**config.mk**
```make
export PLATFORM = asap7
export DESIGN_NAME = fsmc_cfg_receiver_flat
export DESIGN_NICKNAME = d
export VERILOG_FILES = /design/src/rtl/fsmc_cfg_receiver_if.sv /design/src/rtl/fsmc_cfg_receiver.sv /design/src/flat_wrapper.sv
export SDC_FILE = /design/constraint.sdc
export NUM_CORES = 1
export LEC_CHECK = 0
export BUFFER_PORTS_ARGS = -buffer_cell BUFx2_ASAP7_75t_R
export CAP_MARGIN = 30
export CORE_UTILIZATION = 59
export CORNER = WC
export CTS_CLUSTER_DIAMETER = 10
export DETAILED_ROUTE_END_ITERATION = 8
export HOLD_SLACK_MARGIN = 12.0
export PLACE_DENSITY_LB_ADDON = 0.15
export SKIP_LAST_GASP = 1
export SLEW_MARGIN = 20
export SYNTH_ARGS = -nofsm -noshare
export SYNTH_HDL_FRONTEND = slang
export SYNTH_SLANG_ARGS = --single-unit
```
**constraint.sdc**
```tcl
# times in ps, capacitances in fF
create_clock -name clk_80mhz -period 590 [get_ports clk_80mhz]
set_input_delay 29.5 -clock clk_80mhz [delete_from_list [all_inputs] [get_ports clk_80mhz]]
set_output_delay 29.5 -clock clk_80mhz [all_outputs]
set_load 1 [all_outputs]
```
**src/rtl/fsmc_cfg_receiver_if.sv**
```systemverilog
// FSMC write-side bus from the MCU: chip select, write enable, word address and write data.
// All signals are asynchronous to the FPGA clock.
interface fsmc_cfg_receiver_if #(
  parameter int unsigned ADDR_W = 3
);
  logic              FPGA_NE;
  logic              FPGA_WE;
  logic [ADDR_W-1:0] FSMC_A;
  logic [15:0]       FSMC_D_IN;

  modport master (output FPGA_NE, output FPGA_WE, output FSMC_A, output FSMC_D_IN);
  modport slave  (input  FPGA_NE, input  FPGA_WE, input  FSMC_A, input  FSMC_D_IN);
endinterface

```
**src/rtl/fsmc_cfg_receiver.sv**
```systemverilog
// FSMC MCU->FPGA write path: synchronises asynchronous write cycles into a staging bank and,
// on a validated START, copies staging into the active bank with a one-cycle start strobe.
module fsmc_cfg_receiver #(
  parameter int unsigned ADDR_W      = 3,
  parameter int unsigned DEF_PSTART  = 6400000,
  parameter int unsigned DEF_PWIDTH  = 10,
  parameter int unsigned DEF_PPERIOD = 23,
  parameter int unsigned DEF_PCOUNT  = 2,
  parameter int unsigned MAX_CAPLEN  = 15000
) (
  input  logic                      clk_80mhz,
  input  logic                      rst,
  fsmc_cfg_receiver_if.slave        bus,
  input  logic                      meas_active,
  output logic [23:0]               pstart,
  output logic [7:0]                pwidth,
  output logic [7:0]                pperiod,
  output logic [3:0]                pcount,
  output logic [13:0]               cap_len,
  output logic                      start_strb,
  output logic                      abort_strb,
  output logic [7:0]                cfg_seq,
  output logic [7:0]                err_cnt
);

  typedef enum logic [1:0] {IDLE, WR_LOW, COMMIT, CHECK} state_t;

  state_t            state_q, state_d;
  logic              ne_m_q, ne_m_d, ne_s_q, ne_s_d;
  logic              we_m_q, we_m_d, we_s_q, we_s_d, we_p_q, we_p_d;
  logic [1:0]        flush_q, flush_d;
  logic              ready_q, ready_d, armed_q, armed_d;
  logic [ADDR_W-1:0] addr_q, addr_d;
  logic [15:0]       data_q, data_d;
  logic              ctrl_start_q, ctrl_start_d, ctrl_abort_q, ctrl_abort_d;
  logic [23:0]       stg_pstart_q, stg_pstart_d, act_pstart_q, act_pstart_d;
  logic [7:0]        stg_pwidth_q, stg_pwidth_d, act_pwidth_q, act_pwidth_d;
  logic [7:0]        stg_pperiod_q, stg_pperiod_d, act_pperiod_q, act_pperiod_d;
  logic [3:0]        stg_pcount_q, stg_pcount_d, act_pcount_q, act_pcount_d;
  logic [13:0]       stg_caplen_q, stg_caplen_d, act_caplen_q, act_caplen_d;
  logic              start_strb_q, start_strb_d, abort_strb_q, abort_strb_d;
  logic [7:0]        cfg_seq_q, cfg_seq_d, err_cnt_q, err_cnt_d;
  logic              reject;

  function automatic logic [7:0] sat_inc(input logic [7:0] v);
    return (v == 8'hFF) ? v : v + 8'd1;
  endfunction

  assign reject = meas_active || (stg_pwidth_q == '0) || (stg_pperiod_q <= stg_pwidth_q) ||
                  (stg_pcount_q == '0) || (stg_caplen_q == '0) ||
                  (stg_caplen_q > 14'(MAX_CAPLEN));

  always_comb begin
    state_d       = state_q;
    ne_m_d        = bus.FPGA_NE;
    ne_s_d        = ne_m_q;
    we_m_d        = bus.FPGA_WE;
    we_s_d        = we_m_q;
    we_p_d        = we_s_q;
    flush_d       = {flush_q[0], 1'b1};
    // Arming waits until a genuine high WE is seen after the synchronisers flush,
    // so a WE held low through reset release cannot look like a fresh write.
    ready_d       = ready_q || ((flush_q == 2'b11) && we_s_q);
    armed_d       = armed_q;
    addr_d        = addr_q;
    data_d        = data_q;
    ctrl_start_d  = ctrl_start_q;
    ctrl_abort_d  = ctrl_abort_q;
    stg_pstart_d  = stg_pstart_q;
    stg_pwidth_d  = stg_pwidth_q;
    stg_pperiod_d = stg_pperiod_q;
    stg_pcount_d  = stg_pcount_q;
    stg_caplen_d  = stg_caplen_q;
    act_pstart_d  = act_pstart_q;
    act_pwidth_d  = act_pwidth_q;
    act_pperiod_d = act_pperiod_q;
    act_pcount_d  = act_pcount_q;
    act_caplen_d  = act_caplen_q;
    start_strb_d  = 1'b0;
    abort_strb_d  = 1'b0;
    cfg_seq_d     = cfg_seq_q;
    err_cnt_d     = err_cnt_q;

    if (!we_s_q && !ne_s_q) begin
      addr_d = bus.FSMC_A;
      data_d = bus.FSMC_D_IN;
    end

    unique case (state_q)
      IDLE: begin
        if (ready_q && we_p_q && !we_s_q && !ne_s_q) begin
          armed_d = 1'b1;
          state_d = WR_LOW;
        end
      end
      WR_LOW: begin
        if (we_s_q) begin
          state_d = COMMIT;
          if (armed_q) begin
            armed_d      = 1'b0;
            ctrl_start_d = 1'b0;
            ctrl_abort_d = 1'b0;
            case (addr_q)
              ADDR_W'(0): begin
                ctrl_start_d = data_q[0];
                ctrl_abort_d = data_q[1];
              end
              ADDR_W'(1): stg_pstart_d[15:0]  = data_q;
              ADDR_W'(2): stg_pstart_d[23:16] = data_q[7:0];
              ADDR_W'(3): stg_pwidth_d        = data_q[7:0];
              ADDR_W'(4): stg_pperiod_d       = data_q[7:0];
              ADDR_W'(5): stg_pcount_d        = data_q[3:0];
              ADDR_W'(6): stg_caplen_d        = data_q[13:0];
              default:    err_cnt_d           = sat_inc(err_cnt_q);
            endcase
          end
        end
      end
      COMMIT: begin
        state_d = (addr_q == '0) ? CHECK : IDLE;
      end
      CHECK: begin
        state_d = IDLE;
        if (ctrl_abort_q) begin
          abort_strb_d = 1'b1;
        end else if (ctrl_start_q) begin
          if (reject) begin
            err_cnt_d = sat_inc(err_cnt_q);
          end else begin
            act_pstart_d  = stg_pstart_q;
            act_pwidth_d  = stg_pwidth_q;
            act_pperiod_d = stg_pperiod_q;
            act_pcount_d  = stg_pcount_q;
            act_caplen_d  = stg_caplen_q;
            start_strb_d  = 1'b1;
            cfg_seq_d     = cfg_seq_q + 8'd1;
          end
        end
      end
      default: state_d = IDLE;
    endcase
  end

  always_ff @(posedge clk_80mhz) begin
    if (rst) begin
      state_q       <= IDLE;
      ne_m_q        <= 1'b1;
      ne_s_q        <= 1'b1;
      we_m_q        <= 1'b1;
      we_s_q        <= 1'b1;
      we_p_q        <= 1'b1;
      flush_q       <= '0;
      ready_q       <= 1'b0;
      armed_q       <= 1'b0;
      addr_q        <= '0;
      data_q        <= '0;
      ctrl_start_q  <= 1'b0;
      ctrl_abort_q  <= 1'b0;
      stg_pstart_q  <= 24'(DEF_PSTART);
      stg_pwidth_q  <= 8'(DEF_PWIDTH);
      stg_pperiod_q <= 8'(DEF_PPERIOD);
      stg_pcount_q  <= 4'(DEF_PCOUNT);
      stg_caplen_q  <= 14'(MAX_CAPLEN);
      act_pstart_q  <= 24'(DEF_PSTART);
      act_pwidth_q  <= 8'(DEF_PWIDTH);
      act_pperiod_q <= 8'(DEF_PPERIOD);
      act_pcount_q  <= 4'(DEF_PCOUNT);
      act_caplen_q  <= 14'(MAX_CAPLEN);
      start_strb_q  <= 1'b0;
      abort_strb_q  <= 1'b0;
      cfg_seq_q     <= '0;
      err_cnt_q     <= '0;
    end else begin
      state_q       <= state_d;
      ne_m_q        <= ne_m_d;
      ne_s_q        <= ne_s_d;
      we_m_q        <= we_m_d;
      we_s_q        <= we_s_d;
      we_p_q        <= we_p_d;
      flush_q       <= flush_d;
      ready_q       <= ready_d;
      armed_q       <= armed_d;
      addr_q        <= addr_d;
      data_q        <= data_d;
      ctrl_start_q  <= ctrl_start_d;
      ctrl_abort_q  <= ctrl_abort_d;
      stg_pstart_q  <= stg_pstart_d;
      stg_pwidth_q  <= stg_pwidth_d;
      stg_pperiod_q <= stg_pperiod_d;
      stg_pcount_q  <= stg_pcount_d;
      stg_caplen_q  <= stg_caplen_d;
      act_pstart_q  <= act_pstart_d;
      act_pwidth_q  <= act_pwidth_d;
      act_pperiod_q <= act_pperiod_d;
      act_pcount_q  <= act_pcount_d;
      act_caplen_q  <= act_caplen_d;
      start_strb_q  <= start_strb_d;
      abort_strb_q  <= abort_strb_d;
      cfg_seq_q     <= cfg_seq_d;
      err_cnt_q     <= err_cnt_d;
    end
  end

  assign pstart     = act_pstart_q;
  assign pwidth     = act_pwidth_q;
  assign pperiod    = act_pperiod_q;
  assign pcount     = act_pcount_q;
  assign cap_len    = act_caplen_q;
  assign start_strb = start_strb_q;
  assign abort_strb = abort_strb_q;
  assign cfg_seq    = cfg_seq_q;
  assign err_cnt    = err_cnt_q;

endmodule

```
**src/flat_wrapper.sv**
```systemverilog
// flat-port wrapper written by rule: the top's interface ports become plain ports
module fsmc_cfg_receiver_flat 
#(
  parameter int unsigned ADDR_W      = 3,
  parameter int unsigned DEF_PSTART  = 6400000,
  parameter int unsigned DEF_PWIDTH  = 10,
  parameter int unsigned DEF_PPERIOD = 23,
  parameter int unsigned DEF_PCOUNT  = 2,
  parameter int unsigned MAX_CAPLEN  = 15000
)
  (clk_80mhz, rst, meas_active, pstart, pwidth, pperiod, pcount, cap_len, start_strb, abort_strb, cfg_seq, err_cnt, bus_FPGA_NE, bus_FPGA_WE, bus_FSMC_A, bus_FSMC_D_IN);
  fsmc_cfg_receiver_if #(.ADDR_W(ADDR_W)) bus_i ();
  input  logic clk_80mhz;
  input  logic rst;
  input  logic meas_active;
  output logic [23:0] pstart;
  output logic [7:0] pwidth;
  output logic [7:0] pperiod;
  output logic [3:0] pcount;
  output logic [13:0] cap_len;
  output logic start_strb;
  output logic abort_strb;
  output logic [7:0] cfg_seq;
  output logic [7:0] err_cnt;
  input wire logic [$bits(bus_i.FPGA_NE)-1:0] bus_FPGA_NE;
  input wire logic [$bits(bus_i.FPGA_WE)-1:0] bus_FPGA_WE;
  input wire logic [$bits(bus_i.FSMC_A)-1:0] bus_FSMC_A;
  input wire logic [$bits(bus_i.FSMC_D_IN)-1:0] bus_FSMC_D_IN;
  assign bus_i.FPGA_NE = bus_FPGA_NE;
  assign bus_i.FPGA_WE = bus_FPGA_WE;
  assign bus_i.FSMC_A = bus_FSMC_A;
  assign bus_i.FSMC_D_IN = bus_FSMC_D_IN;
  fsmc_cfg_receiver #(.ADDR_W(ADDR_W), .DEF_PSTART(DEF_PSTART), .DEF_PWIDTH(DEF_PWIDTH), .DEF_PPERIOD(DEF_PPERIOD), .DEF_PCOUNT(DEF_PCOUNT), .MAX_CAPLEN(MAX_CAPLEN)) u_core (.clk_80mhz(clk_80mhz), .rst(rst), .bus(bus_i), .meas_active(meas_active), .pstart(pstart), .pwidth(pwidth), .pperiod(pperiod), .pcount(pcount), .cap_len(cap_len), .start_strb(start_strb), .abort_strb(abort_strb), .cfg_seq(cfg_seq), .err_cnt(err_cnt));
endmodule
```
==> results.json <==
{
  "status": "finished clean",
  "pwr-share-comb": 0.029,
  "critPathCapture": "u_core.cap_len[7]",
  "slowest_delay_ps": 104,
  "n_antenna_cell": 0,
  "p_switching_uw": 106,
  "postCtsSetupBuffers": 0,
  "criticalPathCategory": "reg -> reg",
  "rrSetupSlack_ps": 35,
  "gr-total-overflow": 0,
  "p_per_area_nw_per_um2": 4260,
  "critPathArrivalTime_ps": 649,
  "num_vias": 7098,
  "worstSetupStartpointType": "register",
  "relSlewSlack": 0.229,
  "cts_resized": 0,
  "seqPwrFrac": 0.515,
  "yosysWarningCount": 1,
  "wl_m4_um": 122,
  "synth-seq-cells": 166,
  "wirelength_m2_um": 748,
  "drc": 0,
  "wl_per_cell_um": 1.80,
  "crit_chain": "XNOR2x1 > OA211x2 > AND4x1 > OR5x1 > AO21x1 > BUFx2 > AO21x1 > NAND2x1",
  "skew_ps": 8.98,
  "core_area_um2": 183,
  "clkTransAtPathRegs_ps": 25,
  "crit_required_ps": 684,
  "root_buffer": "BUFx4",
  "post-route-period-util": 0.940,
  "cpMostUsedCell": "AO21x1",
  "hpwl_mm": 1.32,
  "drtIter0Drc": 178,
  "grt_pass1_wl_mm": 3.11,
  "crit_fanout": 22,
  "r2r_end": "u_core.cap_len[7]",
  "critPathCaptureType": "register",
  "die_w_um": 15.6,
  "cts_buffers": 17,
  "io_pins": 100,
  "totalWireLength_mm": 1.90,
  "power_leakage_uw": 1.74,
  "nets": 967,
  "clock-sinks": 166,
  "via_per_inst": 6.72,
  "synth_top_area_frac": 0.443,
  "synthTopCellsByArea": "DFFHQNx1, NAND2x1, OA211x2",
  "synth_cell_types": 28,
  "area_delta_synth_final_pct": 10.3,
  "clockBufferDepth": 2,
  "crit_start": "u_core.stg_pwidth_q[3]",
  "grt_pass1_vias": 6855,
  "reg2reg_depth": 8,
  "cts_tree": "done",
  "hold_path.class": "in -> reg",
  "rsz0062_at_grt": "false",
  "fin_tns_setup_ps": 0,
  "switching_share": 0.206,
  "hold_viol_final": 0,
  "gr-usage-all-layers": 0.0967,
  "setup_viol": 0,
  "synth_nets": 911,
  "clkPwrFrac": 0.456,
  "drv_slew": 0,
  "min_period_ps": 555,
  "max_freq_mhz": 1800,
  "synth_top_area_cell": "DFFHQNx1",
  "tightest_slew_ps": 247,
  "die_area_um2": 244,
  "whs_ps": 18.7,
  "synthCells": 887,
  "ir_worst_vdd_mv": 1.75,
  "synth.avg_cell_area_um2": 0.123,
  "ant_nets": 0,
  "die_height_um": 15.6,
  "max-cap-violations": 0,
  "cellInternalPower_uw": 407,
  "seq_area_frac_synth": 0.443,
  "clock_latency_ps": 124,
  "dr.pass1.iters": 6,
  "hold_buffers": 66,
  "gp_congestion": 0.553,
  "initial_core_util": 0.598,
  "synthesis.area_um2": 109,
  "routed-wl-m3_um": 974,
  "drive_above_1_share": 0.397,
  "htreeDepth": 4,
  "rows": 50,
  "reg2reg_from": "u_core.stg_pwidth_q[3]",
  "cpMaxStageDelayCell": "DFFHQNx1",
  "port_buffers": 99,
  "grt_max_degree": 61
}
-- kinds of logic after synthesis --
logic type	count (synthesis)	share of synthesized area
buf+inv	268	0.148
simple gates	268	0.220
compound gates	172	0.170
flops	166	0.443
xor+xnor	12	0.0181
fa+ha+maj	1	0.00120
-- Yosys cell counts (all sizes together) --
library cell  count
OR4              10
OA22              2
AOI221            1
AO221             1
AO22              1
NAND2           155
NOR2              7
AND2             40
OAI21             4
BUF             147
AND4             10
OA211            98
OR3              13
OA21              6
INV             121
DFFHQN          166
MAJ               1
AND3             17
NAND3             1
OR2               8
AOI21             5
XNOR2            12
AO21             54
OR5               4
AND5              3
-- per-stage QoR --
| stage | util | setup WS [ps] | instance area (um2) | instances | total power [uW] |
|---|---|---|---|---|---|
| 5_1_grt | 0.659 | 15.5 | 121 | 1056 | 524 |
| 2_1_floorplan | - | 26.3 | 109 | 887 | 282 |
| 3_3_place_gp | 0.603 | 52.0 | 110 | 958 | 284 |
| 3_5_place_dp | 0.603 | 40.9 | 110 | 958 | 284 |
| 4_1_cts | 0.659 | 39.2 | 121 | 1056 | 516 |
| 6_report | 0.659 | 35.1 | 121 | 1056 | 514 |
-- power by group through the flow --
| stage | clock [uW] | sequential, uW | combinational, uW |
|---|---|---|---|
| 2_1_floorplan | 0 | 273 | 8.30 |
| 4_1_cts | 237 | 265 | 14.6 |
| 5_1_grt | 244 | 265 | 15.5 |
| 3_3_place_gp | 0 | 274 | 10.1 |
| 3_5_place_dp | 0 | 274 | 10.2 |
| 6_report | 235 | 265 | 14.8 |
-- cell type report --
class	count	area [um2]
Timing Repair Buffer	184	13.8
Fill cell	922	62.3
Multi-Input combinational cell	453	44.7
Clock buffer	25	4.84
Clock inverter	7	0.642
Inverter	121	5.34
Tap cell	100	2.92
Sequential cell	166	48.4
-- critical path: cells and delay by family, from the launching register on --
kind / cells / cell delay (ps)
AO/OA/AOI/OAI: 3 / 168
buffers and inverters: 1 / 76
flip-flops: 1 / 104
XOR/XNOR: 1 / 42
AND/OR/NAND/NOR: 3 / 130
-- cells in the final DEF, fill, tap and decap left out, types with 10 or more instances in the layout --
| master | n |
|---|---|
| DFFHQNx1 | 166 |
| AND4x1 | 10 |
| AND2x2 | 40 |
| NAND2x1 | 155 |
| BUFx2 | 180 |
| OR4x1 | 10 |
| INVx1 | 120 |
| AND3x1 | 17 |
| AO21x1 | 54 |
| BUFx10 | 19 |
| OA211x2 | 98 |
| OR3x1 | 13 |
-- worst min path at each step --
stage	from	slack, ps	end	cells after the start
finish	bus_FPGA_WE	19	u_core.we_m_q	5
floorplan	rst	42	u_core.abort_strb	2
detailed placement	u_core.ne_m_q	68	u_core.ne_s_q	1
CTS	bus_FPGA_NE	15	u_core.ne_m_q	5
global route	bus_FPGA_WE	12	u_core.we_m_q	5
global placement	u_core.we_m_q	68	u_core.we_p_d	1
-- metal layers --
metal | up-vias | share of wire | global-route usage
M1 | 2878 | - | -
M2 | 3837 | 0.39 | 0.209
M3 | 308 | 0.51 | 0.204
M4 | 75 | 0.064 | 0.0262
M5 | 0 | 0.030 | 0.0295
M6 | 0 | 0 | 0
M7 | - | 0 | 0
-- flip-flops by register name (all words and copies together) (netlist names), 14 cells and up --
register,cells
u_core.data_q,16
u_core.cap_len,14
u_core.stg_pstart_q,24
u_core.stg_caplen_q,14
u_core.pstart,24
No activity file was read; power rests on OpenSTA's default activity.
